### src/rtl/instr_loader_pkg.sv
// Shared definitions for the instruction loader: default widths, FSM state
// encoding, table size and the flat code-region address map.
package instr_pkg;

  localparam int D_DEF       = 12;
  localparam int B_DEF       = 5;
  localparam int TABLE_WORDS = 1 << B_DEF;

  typedef enum logic [2:0] {
    IDLE,
    TABLE,
    CODE,
    CHECK,
    FINISH
  } state_t;

  // Code words sit directly above the branch table in the flat map.
  function automatic int unsigned code_addr(input int unsigned j, input int unsigned b);
    return (32'd1 << b) + j;
  endfunction

endpackage

### src/rtl/instr_loader_if.sv
// Word-stream handshake plus memory write port of the instruction loader.
// master = loader side, slave = source/memory side.
interface instr_loader_if
  import instr_pkg::*;
#(
  parameter int D = D_DEF
);
  logic [8:0] in_word;
  logic       in_valid;
  logic       in_ready;
  logic       wr_en;
  logic [D:0] wr_addr;
  logic [8:0] wr_data;

  modport master (input in_word, in_valid, output in_ready, wr_en, wr_addr, wr_data);
  modport slave  (output in_word, in_valid, input in_ready, wr_en, wr_addr, wr_data);
endinterface

### src/rtl/instr_loader_ctr.sv
// Word counter with synchronous clear and a terminal-count compare.
module loader_ctr #(
  parameter int W = 4
) (
  input  logic         clk,
  input  logic         rst_n,
  input  logic         clr,
  input  logic         inc,
  input  logic [W-1:0] term,
  output logic [W-1:0] count,
  output logic         at_term
);

  // Count accepted words; clear wins over increment.
  always_ff @(posedge clk or negedge rst_n) begin
    if (!rst_n)   count <= '0;
    else if (clr) count <= '0;
    else if (inc) count <= count + 1'b1;
  end

  assign at_term = (count == term);

endmodule

### src/rtl/instr_loader.sv
// Instruction loader: streams a reversed branch table followed by code words
// into a flat memory, holding the CPU for the duration of the load.
// Optional feature macro LOADER_CHECKSUM_EN adds a trailing XOR check word.
module instr_loader
  import instr_pkg::*;
#(
  parameter int D = D_DEF,
  parameter int B = B_DEF
) (
  input  logic          clk,
  input  logic          rst_n,
  input  logic          start,
  input  logic [D:0]    code_len,
  input  logic          abort,
  instr_loader_if.master bus,
  output logic          cpu_hold,
  output logic          done,
  output logic          err
);

  localparam logic [D:0] MAX_LEN = {1'b1, {D{1'b0}}};
`ifdef LOADER_CHECKSUM_EN
  localparam state_t POST_LOAD = CHECK;
`else
  localparam state_t POST_LOAD = FINISH;
`endif

  state_t       state, state_nx;
  logic         acc, take;
  logic         start_acc, tbl_inc, code_inc, set_err;
  logic [D:0]   len_q;
  logic [B-1:0] tbl_cnt;
  logic         tbl_last;
  logic [D-1:0] code_cnt, code_term;
  logic         code_last;

  assign acc  = bus.in_valid & bus.in_ready;
  assign take = acc & ~abort;
  // len_q >= 1 whenever CODE is entered; 2**D wraps to all-ones, the right index.
  assign code_term = D'(len_q - 1'b1);

  loader_ctr #(.W(B)) u_tbl_ctr (
    .clk(clk), .rst_n(rst_n), .clr(start_acc), .inc(tbl_inc),
    .term({B{1'b1}}), .count(tbl_cnt), .at_term(tbl_last)
  );

  loader_ctr #(.W(D)) u_code_ctr (
    .clk(clk), .rst_n(rst_n), .clr(start_acc), .inc(code_inc),
    .term(code_term), .count(code_cnt), .at_term(code_last)
  );

`ifdef LOADER_CHECKSUM_EN
  logic [8:0] csum;

  // Running XOR of every table and code word written this load.
  always_ff @(posedge clk or negedge rst_n) begin
    if (!rst_n)                  csum <= '0;
    else if (start_acc)          csum <= '0;
    else if (tbl_inc | code_inc) csum <= csum ^ bus.in_word;
  end
`endif

  // State register.
  always_ff @(posedge clk or negedge rst_n) begin
    if (!rst_n) state <= IDLE;
    else        state <= state_nx;
  end

  // Next state, handshake and per-cycle control strobes.
  always_comb begin
    state_nx     = state;
    start_acc    = 1'b0;
    tbl_inc      = 1'b0;
    code_inc     = 1'b0;
    set_err      = 1'b0;
    bus.in_ready = 1'b0;
    done         = 1'b0;
    cpu_hold     = (state != IDLE);
    case (state)
      IDLE: begin
        if (start) begin
          start_acc = 1'b1;
          state_nx  = TABLE;
        end
      end
      TABLE: begin
        bus.in_ready = 1'b1;
        if (take) begin
          tbl_inc = 1'b1;
          if (tbl_last) state_nx = (len_q == '0) ? POST_LOAD : CODE;
        end
      end
      CODE: begin
        bus.in_ready = 1'b1;
        if (take) begin
          code_inc = 1'b1;
          if (code_last) state_nx = POST_LOAD;
        end
      end
`ifdef LOADER_CHECKSUM_EN
      CHECK: begin
        bus.in_ready = 1'b1;
        if (take) begin
          if (bus.in_word == csum) state_nx = FINISH;
          else begin
            set_err  = 1'b1;
            state_nx = IDLE;
          end
        end
      end
`endif
      FINISH: begin
        done     = ~err & ~abort;
        state_nx = IDLE;
      end
      default: state_nx = IDLE;
    endcase
    // Abort overrides everything outside IDLE, including a same-cycle word.
    if (state != IDLE && abort) begin
      set_err  = 1'b1;
      state_nx = IDLE;
    end
  end

  // Registered write port, latched length and sticky error.
  always_ff @(posedge clk or negedge rst_n) begin
    if (!rst_n) begin
      bus.wr_en   <= 1'b0;
      bus.wr_addr <= '0;
      bus.wr_data <= '0;
      len_q       <= '0;
      err         <= 1'b0;
    end else begin
      bus.wr_en <= tbl_inc | code_inc;
      if (tbl_inc) begin
        bus.wr_addr <= {{(D+1-B){1'b0}}, ~tbl_cnt};
        bus.wr_data <= bus.in_word;
      end else if (code_inc) begin
        bus.wr_addr <= (D+1)'(code_addr(32'(code_cnt), B));
        bus.wr_data <= bus.in_word;
      end
      if (start_acc) begin
        len_q <= (code_len > MAX_LEN) ? MAX_LEN : code_len;
        err   <= (code_len > MAX_LEN);
      end else if (set_err) begin
        err <= 1'b1;
      end
    end
  end

endmodule

### src/flat_wrapper.sv
// flat-port wrapper written by rule: the top's interface ports become plain ports
module instr_loader_flat import instr_pkg::*;
#(
  parameter int D = D_DEF,
  parameter int B = B_DEF
)
  (clk, rst_n, start, code_len, abort, cpu_hold, done, err, bus_in_word, bus_in_valid, bus_in_ready, bus_wr_en, bus_wr_addr, bus_wr_data);
  instr_loader_if #(.D(D)) bus_i ();
  input  logic clk;
  input  logic rst_n;
  input  logic start;
  input  logic [D:0] code_len;
  input  logic abort;
  output logic cpu_hold;
  output logic done;
  output logic err;
  input wire logic [$bits(bus_i.in_word)-1:0] bus_in_word;
  input wire logic [$bits(bus_i.in_valid)-1:0] bus_in_valid;
  output wire logic [$bits(bus_i.in_ready)-1:0] bus_in_ready;
  output wire logic [$bits(bus_i.wr_en)-1:0] bus_wr_en;
  output wire logic [$bits(bus_i.wr_addr)-1:0] bus_wr_addr;
  output wire logic [$bits(bus_i.wr_data)-1:0] bus_wr_data;
  assign bus_i.in_word = bus_in_word;
  assign bus_i.in_valid = bus_in_valid;
  assign bus_in_ready = bus_i.in_ready;
  assign bus_wr_en = bus_i.wr_en;
  assign bus_wr_addr = bus_i.wr_addr;
  assign bus_wr_data = bus_i.wr_data;
  instr_loader #(.D(D), .B(B)) u_core (.clk(clk), .rst_n(rst_n), .start(start), .code_len(code_len), .abort(abort), .bus(bus_i), .cpu_hold(cpu_hold), .done(done), .err(err));
endmodule
### config.mk
export PLATFORM = asap7
export DESIGN_NAME = instr_loader_flat
export DESIGN_NICKNAME = d
export VERILOG_FILES = /design/src/rtl/instr_loader_pkg.sv /design/src/rtl/instr_loader_if.sv /design/src/rtl/instr_loader_ctr.sv /design/src/rtl/instr_loader.sv /design/src/flat_wrapper.sv
export SDC_FILE = /design/constraint.sdc
export NUM_CORES = 1
export LEC_CHECK = 0
export BUFFER_PORTS_ARGS = -buffer_cell BUFx2_ASAP7_75t_R
export CAP_MARGIN = 20
export CORE_UTILIZATION = 40
export CORNER = BC
export CTS_CLUSTER_DIAMETER = 15
export DETAILED_ROUTE_END_ITERATION = 8
export MAX_ROUTING_LAYER = M5
export SLEW_MARGIN = 0
export SYNTH_ARGS = -nofsm -noshare
export SYNTH_HDL_FRONTEND = slang
export SYNTH_SLANG_ARGS = --single-unit
### constraint.sdc
# times in ps, capacitances in fF
create_clock -name clk -period 480 [get_ports clk]
set_input_delay 96 -clock clk [delete_from_list [all_inputs] [get_ports clk]]
set_output_delay 96 -clock clk [all_outputs]
set_load 0.5 [all_outputs]
# ---- Yosys cells after proc, flatten, opt, wreduce, memory -nomap -nowiden
# Cells that the tools add are included.
dict set report word_totals {
  register_bits 57
  latchBits 0
  ramBits 0
  rom_bits 0
  input_bits 27
  out_inout_bits 27
  n_memories 0
}
dict set report op_classes {
  add_sub_neg 4
  n_mul 0
  div_mod_pow 0
  magnitude_cmp 1
  n_eq_ne 10
  n_shift 0
  muxes 27
  n_bitwise 7
  reduce_logical 10
}
# cell n
set ops {}
lappend ops {{two-way mux 13 bit} 3}
lappend ops {{two-way mux 12 bit} 2}
lappend ops {{two-way mux 3 bit} 7}
lappend ops {{two-way mux 9 bit} 2}
lappend ops {{adder 6 x 12 -> 13 bit (first input constant)} 1}
lappend ops {{greater-than comparator 13 bit (second input constant)} 1}
lappend ops {{logical NOT 13 bit} 1}
lappend ops {{adder 12 x 1 -> 12 bit (second input constant)} 1}
lappend ops {{== test 12 bit} 1}
lappend ops {{inequality test 3 x 1 -> 1 bit (second input constant)} 4}
lappend ops {{subtractor 12 x 1 -> 12 bit (second input constant)} 1}
lappend ops {{two-way mux 1 bit} 10}
lappend ops {{two-way mux 5 bit} 2}
lappend ops {{one-hot mux 3 bit (3 select lines)} 1}
lappend ops {{nonzero test 2 bit} 4}
lappend ops {{adder 5 x 1 -> 5 bit (second input constant)} 1}
lappend ops {{== test 5 bit (second input constant)} 1}
lappend ops {{inverter 5 bit} 1}
lappend ops {{AND reduction 5 bit} 1}
lappend ops {{AND 1 bit} 3}
lappend ops {{== test 3 x 1 -> 1 bit (second input constant)} 1}
lappend ops {{== test 3 x 2 -> 1 bit (second input constant)} 1}
lappend ops {{== test 3 bit (second input constant)} 1}
lappend ops {{logical NOT 3 bit} 1}
lappend ops {{6 further kinds} 7}

# ---- Logic depth before layout (Yosys ltp)
# Gate-level depths: netlist of run 1.
dict set report depth {
  word_depth 9
  mapped_depth 8
}

# ---- Cells and area by module
# From an unflattened synthesis of run 1, not the netlist that was laid out.
dict set report hier_totals {
  hier_cells 332
  hier_area_um2 48.930
}
# module n_inst cells_each area_per_inst_um2 seq_area_each_um2
set modules_own_cells {}
lappend modules_own_cells {instr_loader 1 217 31.989 15.163}
lappend modules_own_cells {{loader_ctr at u_core.u_code_ctr} 1 83 11.795 4.549}
lappend modules_own_cells {{loader_ctr at u_core.u_tbl_ctr} 1 32 5.147 1.895}

# ---- Worst setup path after synthesis of run 1
# Ideal clock, no wire load.
dict set report synth_path {
  path_type {input-to-reg}
  from {in bus_in_valid}
  to {reg u_core.u_code_ctr.count[7]}
  setup_time_ps 14.6
  arrival_time_ps 273.8
  path_slack_ps 191.5
  stages 8
  path_buffers 1
  path_cell_list {INVx2 OR5x1 BUFx3 OR4x1 OR3x1 OR3x1 XOR2x2 AND2x2}
}
dict set report synth_via {
  elab_chain_len 5
}
# element line_no
set synth_rtl {}
lappend synth_rtl {{start, declared} flat_wrapper.sv:18} ;# input wire logic [$bits(bus_i.in_valid)-1:0] bus_in_valid;
lappend synth_rtl {{AND 1 bit} instr_loader.sv:37} ;# assign acc = bus.in_valid & bus.in_ready;
lappend synth_rtl {{AND 1 bit} instr_loader.sv:38} ;# assign take = acc & ~abort;
lappend synth_rtl {{two-way mux 1 bit} instr_loader.sv:95} ;# if (take) begin
lappend synth_rtl {{two-way mux 1 bit} instr_loader.sv:79} ;# case (state)
lappend synth_rtl {{nonzero test 2 bit (no line)} --}
lappend synth_rtl {{end signal, assigned} instr_loader_ctr.sv:18} ;# else if (inc) count <= count + 1'b1;
lappend synth_rtl {{end, declared} instr_loader_ctr.sv:10} ;# output logic [W-1:0] count,
# No other way between the ends.
# A chain may end at the register's enable or synchronous reset.

# ---- Worst setup path after layout of run 1
# Same ends and word-level chain as after synthesis.

==> results of run 1 <==
==> synth_stat cells (all sizes together) <==
master / instances / area, µm²
AND2: 17 / 1.49
AND3: 28 / 2.45
AND4: 9 / 0.919
AND5: 4 / 0.467
AO21: 24 / 2.10
AO22: 9 / 1.18
AOI21: 4 / 0.467
BUF: 14 / 1.05
DFFASRHQN: 57 / 21.6
INV: 50 / 2.20
NAND2: 25 / 2.19
NOR2: 1 / 0.0875
NOR3: 2 / 0.321
OA21: 2 / 0.204
OA211: 5 / 0.583
OAI21: 9 / 1.05
OAI22: 3 / 0.437
OR2: 5 / 0.437
OR3: 17 / 1.49
OR4: 8 / 0.816
OR5: 3 / 0.350
TIEHI: 1 / 0.0437
XNOR2: 12 / 1.92
XOR2: 10 / 1.60
==> metal layers <==
metal,vias to the layer above,global-route usage (%),part of all wire [%]
M7,-,-,0
M6,0,-,0
M5,0,2.48,3.0
M4,28,2.33,7.1
M3,144,12.9,48
M2,1735,15.2,42
M1,1226,-,-
==> layout make-up <==
cell class	count	share of cell area (%)
Tap cell	78	4.16
Multi-Input combinational cell	197	37.6
Tie cell	57	4.56
Inverter	50	4.02
Timing Repair Buffer	54	7.22
Clock buffer	14	2.83
Sequential cell	57	39.5
Clock inverter	1	0.133
==> report_power, final <==
group	switching, µW	internal [µW]
Combinational	56.6	68.6
Clock	63.6	74.9
Sequential	17.6	153
==> state kept, by name, indices dropped and copies added, names as in the netlist <==
name	count
u_core.bus.wr_data	9
u_core.bus.wr_en	1
u_core.u_code_ctr.count	12
u_core.state	3
u_core.err	1
u_core.bus.wr_addr	13
u_core.len_q	13
u_core.u_tbl_ctr.count	5
==> stage by stage <==
stage	cell area (µm²)	util [%]
after CTS	54.7	49.1
final	54.7	49.1
after detailed placement	53.1	47.6
after global placement	53.1	47.6
after floorplan	47.9	-
after global routing	54.7	49.1
==> cell families after synthesis <==
group           after synthesis  synth area share (%)
other cells                   1                0.0962
flops                        57                  47.5
compound gates               56                  13.2
xor+xnor                     22                  7.76
simple gates                119                  24.2
buf+inv                      64                  7.15
==> how the worst max path moves through the flow <==
| stage | from | end | slack, ps |
|---|---|---|---|
| final | bus_in_valid | u_core.u_code_ctr.count[7] | 174 |
| after global routing | bus_in_valid | u_core.u_code_ctr.count[7] | 174 |
| after CTS | bus_in_valid | u_core.u_code_ctr.count[7] | 178 |
| after detailed placement | bus_in_valid | u_core.u_code_ctr.count[7] | 131 |
| after global placement | bus_in_valid | u_core.u_code_ctr.count[7] | 134 |
| after floorplan | bus_in_valid | u_core.u_code_ctr.count[7] | 192 |
==> impl_metrics.csv, run 1 <==
group,metric,value,unit
pwr,static-leakage-power,0.0257,µW
setup_path,timing.critical_path.mode_cell,"OR3x1_ASAP7_75t_R",
setup_path,reg2reg_to,"u_core.u_code_ctr.count[7]",
sta,max_slew.worst_pin.slew,193,ps
sta,fin_crit_sh,63.7,%
floorplan,dieHeight,12.7,µm
clock_network,clkLatencyLatePin,44,ps
detailed_routing,post-route-drc-count,0,
yosys,synth_seq_area_share,47.5,%
sta,fin_setup_tns,0,ps
setup_path,timing.critical_path.slowest_cell_delay,51,ps
sta,max_clock_freq,3270,MHz
yosys,synth.distinct_cells,26,
clock_network,cts_setup_buffers,0,
clock_network,postCtsHoldBufs,0,
floorplan,start_util,40.8,%
clock_network,cts_tree,"built",
placed_design,dp_hpwl,620,µm
setup_path,critical-path-slowest-cell,"OR5x1_ASAP7_75t_R",
detailed_routing,length_of_routed_m4_wiring,60,µm
min_path,worstHoldPathCells,1,
sta,slew_viol_final,0,
sta,setup_slack,174,ps
grt,global_route.usage.total,8.71,%
final_layout,area.sequential,21.6,µm²
setup_path,worst_ep_arrival_time,336,ps
min_path,min_delay_worst_endpoint,"u_core.bus.wr_addr[12]",
yosys,synthesized_area_per_cell,0.143,µm²
setup_path,crit_required,510,ps
placed_design,place_congestion,0.577,
clock_network,cts_sinks,57,
setup_path,timing.critical_path.to_type,"flip-flop",
setup_path,crit_family,"simple AND/OR/NAND/NOR gates",
setup_path,r2r_start,"u_core.state[0]",
floorplan,rows,39,
pwr,fin_total_pwr,435,µW
clock_network,cts-resized-gates,0,
placed_design,place_ws,131,ps
grt,grt_pass1_vias,2957,
sta,slew-limit-headroom,39.7,%
detailed_routing,routedLengthm2,352,µm
run,cap_violations,0,
final_layout,drive_gt1_share,28.1,%
sta,finalHoldViolations,0,
grt,grt_pass1_wl,1.39,mm
sta,timing.final.setup_violations,0,
pwr,peakVddDrop,2.61,mV
min_path,holdCritStartpoint,"u_core.bus.wr_addr[12]",
placed_design,numPlacedInstances,493,
pwr,power-per-cell-area,7950,mW/mm²
final_layout,fill_cells,624,
detailed_routing,viasPerCell,6.17,
floorplan,top_level_ports,54,
floorplan,dieArea,160,µm²
detailed_routing,wire_per_inst,1.65,µm
sta,timing.final.crit_period,306,ps
final_layout,final_cell_mix,"BUFx2_ASAP7_75t_R, DFFASRHQNx1_ASAP7_75t_R, TIEHIx1_ASAP7_75t_R, INVx1_ASAP7_75t_R, AND3x1_ASAP7_75t_R",
setup_path,worst-setup-path-type,"input pin to flip-flop",
final_layout,multi_input_area,20.6,µm²
yosys,synthesis.area,45.5,µm²
setup_path,path_buf_inv,2,
final_layout,most_frequent_standard_cell_in_the_layout_excluding_fill_and_tap_cells,"BUFx2_ASAP7_75t_R",
grt,grt_max_degree,58,
yosys,netlist_instances,319,
sta,rsz_0062_raised_after_global_routing,"no",
yosys,synth.ff_latch_count,57,
floorplan,core_outline_area,111,µm²
final_layout,design.final.nets,453,
setup_path,timing.reg2reg.setup_slack,183,ps
final_layout,antenna_cells,0,
floorplan,die-width,12.7,µm
setup_path,worst-r2r-cell-count,7,
detailed_routing,vias_after_detailed_routing,3133,
detailed_routing,first_pass_iteration_count_of_the_detailed_router,4,
sta,setup_clock_skew_after_layout,3.16,ps
detailed_routing,first_iter_violations,84,
clock_network,cts_made_buffers,9,
detailed_routing,dr_wl_m3,401,µm
sta,fin_worst_hold_slack,38.3,ps
detailed_routing,overall_routed_net_length,840,µm
setup_path,crit_path_start_kind,"input pin",
clock_network,clk_transition_reported_paths,20,ps
placed_design,port_buffers,53,
final_layout,areaGrowthSynthToFinish,20.3,%
setup_path,worst-path-stages,8,
setup_path,critical_path.cell_chain,"BUFx2 -> INVx2 -> OR5x1 -> OR4x1 -> OR3x1 -> OR3x1 -> XOR2x2 -> AND2x2",
min_path,min_path_type,"flip-flop to flip-flop",
setup_path,crit_path_max_fanout,12,
clock_network,clock_tree.root_cell,"BUFx2_ASAP7_75t_R",
status,status,"complete, no violations",
yosys,yosys_warnings,1,
clock_network,clock_tree.htree_level_count,3,
detailed_routing,postRouteAntennaNets,0,
grt,grt_overflow_total,0,
final_layout,instances_no_fill,508,
clock_network,clock_path_buffers,2,
Note: power is estimated with default switching activity, not from simulation.
==> inputs of run 2 (changes only) <==
ABC_AREA = 1   (was unset)
clock period = 260 ps   (was 480 ps; I/O delays follow)
==> impl_metrics.csv, run 2 <==
group,metric,value,unit
yosys,library_cell_with_the_largest_summed_area_after_synthesis,"DFFASRHQNx1_ASAP7_75t_R",
sta,fin_setup_tns,0,ps
setup_path,crit_path_max_fanout,29,
detailed_routing,first_iter_violations,98,
floorplan,core_outline_area,118,µm²
clock_network,clock_tree.htree_level_count,3,
min_path,min_path_type,"input pin to asynchronous set/reset pin",
yosys,postSynth.asyncResetShare,100,%
detailed_routing,postRouteAntennaNets,0,
yosys,synthesized_area_per_cell,0.135,µm²
placed_design,place_ws,37.3,ps
detailed_routing,wire_per_inst,1.67,µm
placed_design,dp_hpwl,740,µm
detailed_routing,vias_after_detailed_routing,3330,
detailed_routing,viasPerCell,5.89,
placed_design,port_buffers,53,
sta,max_slew.worst_pin.slew,86.2,ps
setup_path,worst-setup-path-type,"flip-flop to flip-flop",
clock_network,clock_tree.root_cell,"BUFx4_ASAP7_75t_R",
yosys,synth.distinct_cells,32,
sta,slew-limit-headroom,73.1,%
final_layout,instances_no_fill,565,
final_layout,antenna_cells,0,
clock_network,clkLatencyLatePin,47,ps
placed_design,place_congestion,0.595,
detailed_routing,first_pass_iteration_count_of_the_detailed_router,3,
yosys,synth_seq_area_share,44.4,%
floorplan,rows,40,
pwr,peakVddDrop,12.8,mV
status,status,"complete, no violations",
sta,finalHoldViolations,0,
final_layout,drive_gt1_share,24.3,%
sta,slew_viol_final,0,
clock_network,cts_made_buffers,9,
sta,setup_clock_skew_after_layout,2.93,ps
setup_path,timing.critical_path.to_type,"flip-flop",
setup_path,worst-r2r-cell-count,7,
pwr,static-leakage-power,0.0276,µW
sta,timing.final.setup_violations,0,
final_layout,areaGrowthSynthToFinish,21.3,%
yosys,synth.top_cells.by_count,"INVx1_ASAP7_75t_R, DFFASRHQNx1_ASAP7_75t_R, NAND2x1_ASAP7_75t_R, AO21x1_ASAP7_75t_R, NOR2x1_ASAP7_75t_R",
setup_path,crit_required,303,ps
floorplan,dieHeight,13.0,µm
yosys,netlist_instances,362,
final_layout,fill_cells,649,
placed_design,numPlacedInstances,549,
floorplan,dieArea,170,µm²
clock_network,postCtsHoldBufs,0,
grt,global_route.usage.total,9.53,%
detailed_routing,overall_routed_net_length,945,µm
final_layout,final_core_util,49.9,%
sta,fin_worst_hold_slack,14.9,ps
clock_network,cts_sinks,57,
floorplan,die-width,13.0,µm
final_layout,design.final.nets,507,
setup_path,timing.reg2reg.setup_slack,33,ps
clock_network,clock_path_buffers,2,
run,cap_violations,0,
clock_network,cts-resized-gates,0,
grt,grt_pass1_wl,1.53,mm
sta,max_clock_freq,4410,MHz
sta,setup_slack,33.2,ps
yosys,yosysMostFrequentCell,"INVx1_ASAP7_75t_R",
sta,fin_crit_sh,87.2,%
yosys,synth.ff_latch_count,57,
yosys,ys_top_cells_by_area,"DFFASRHQNx1_ASAP7_75t_R, INVx1_ASAP7_75t_R, NAND2x1_ASAP7_75t_R",
sta,timing.final.crit_period,227,ps
final_layout,final_cell_mix,"INVx1_ASAP7_75t_R, DFFASRHQNx1_ASAP7_75t_R, TIEHIx1_ASAP7_75t_R, BUFx2_ASAP7_75t_R, NAND2x1_ASAP7_75t_R",
pwr,power-per-cell-area,27800,mW/mm²
sta,rsz_0062_raised_after_global_routing,"no",
final_layout,largest_registers,"u_core.bus.wr_addr x13, u_core.len_q x13, u_core.u_code_ctr.count x12",
floorplan,start_util,41.1,%
floorplan,top_level_ports,54,
yosys,yosys_warnings,1,
detailed_routing,post-route-drc-count,0,
clock_network,clk_transition_reported_paths,16,ps
final_layout,most_frequent_standard_cell_in_the_layout_excluding_fill_and_tap_cells,"INVx1_ASAP7_75t_R",
grt,grt_max_degree,35,
setup_path,worst_ep_arrival_time,270,ps
setup_path,crit_path_start_kind,"flip-flop",
clock_network,cts_setup_buffers,0,
yosys,synthesis.area,48.7,µm²
grt,grt_pass1_vias,3219,
yosys,most_instantiated_flip_flop_cell_in_the_synthesis_netlist,"DFFASRHQNx1_ASAP7_75t_R",
grt,grt_overflow_total,0,
clock_network,cts_tree,"built",
yosys,synth.top_cell.area_share,44.4,%
## run 2: changes by cell type in the layout (fill, tap and decap cells not counted), moves of 6 or more
| cell | previous run | this run |
|---|---|---|
| AND3x1_ASAP7_75t_R | 28 | 17 |
| AND4x1_ASAP7_75t_R | 9 | 1 |
| INVx1_ASAP7_75t_R | 49 | 84 |
| AO21x1_ASAP7_75t_R | 24 | 30 |
| NOR2x1_ASAP7_75t_R | 1 | 28 |
| XNOR2x2_ASAP7_75t_R | 12 | 2 |
| NAND2x1_ASAP7_75t_R | 25 | 34 |
| OR3x1_ASAP7_75t_R | 17 | 0 |
| BUFx4_ASAP7_75t_R | 0 | 9 |
| OA21x2_ASAP7_75t_R | 2 | 8 |
| OAI21x1_ASAP7_75t_R | 9 | 16 |
| BUFx2_ASAP7_75t_R | 63 | 53 |
## run 2: final cells by class
cell class,count,area (µm²),share of cell area (%)
sequential,57,21.6,36.6
inverter,86,3.79,6.42
tie,57,2.49,4.22
multi-input combinational,210,22.6,38.3
clock buffer,11,1.33,2.25
clock inverter,5,0.437,0.741
timing repair buffer,59,4.45,7.53
tap,80,2.33,3.95
## run 2: cells by family (layout without fill, tap and decap cells)
group / after synthesis / count (layout) / synth area share, %
AOI/OAI and AO/OA: 84 / 84 / 19.3
xor gates and xnor gates: 15 / 15 / 5.03
buffers and inverters: 94 / 161 / 9.07
DFF: 57 / 57 / 44.4
other: 1 / 57 / 0.0898
and+or+nand+nor: 111 / 111 / 22.2
## run 2: through the flow
stage	total power [µW]	cell area, µm²
6_report	1640	59.1
5_1_grt	1710	59.1
4_1_cts	1660	59.1
3_5_place_dp	1380	57.3
3_3_place_gp	1370	57.3
2_1_floorplan	1230	51.1
## run 2: routing by layer
| metal | vias to the layer above | GRT usage, % | routed length (µm) |
|---|---|---|---|
| M1 | 1322 | - | - |
| M2 | 1821 | 17.1 | 388 |
| M3 | 157 | 13.4 | 429 |
| M4 | 30 | 3.36 | 98 |
| M5 | 0 | 2.36 | 27 |
| M6 | 0 | - | 0 |
| M7 | - | - | 0 |
## run 2: worst max-delay path: stages, from the launching register on
cell	delay (ps)
DFFASRHQNx1_ASAP7_75t_R	50
NAND2x1_ASAP7_75t_R	19
NOR2x1_ASAP7_75t_R	18
OAI21x1_ASAP7_75t_R	18
NOR2x1_ASAP7_75t_R	18
BUFx3_ASAP7_75t_R	35
OA211x2_ASAP7_75t_R	43
AO21x1_ASAP7_75t_R	16
## run 2: report_power, final
group          total (µW)  internal, µW  switching [µW]  leakage, µW
sequential            506           404             102      0.00609
clock                 275           137             138      0.00139
combinational         862           385             477       0.0201
## run 2: worst paths after layout
| kind | startpoint | to |
|---|---|---|
| min reg2reg | u_core.bus.wr_addr[8] | u_core.bus.wr_addr[8] |
| min | rst_n | u_core.bus.wr_data[5] |
| max in group asynchronous | rst_n | u_core.len_q[5] |
| max | u_core.state[2] | u_core.bus.wr_addr[0] |
| max reg2reg | u_core.state[2] | u_core.bus.wr_addr[0] |
| min in group clk | code_len[11] | u_core.len_q[11] |
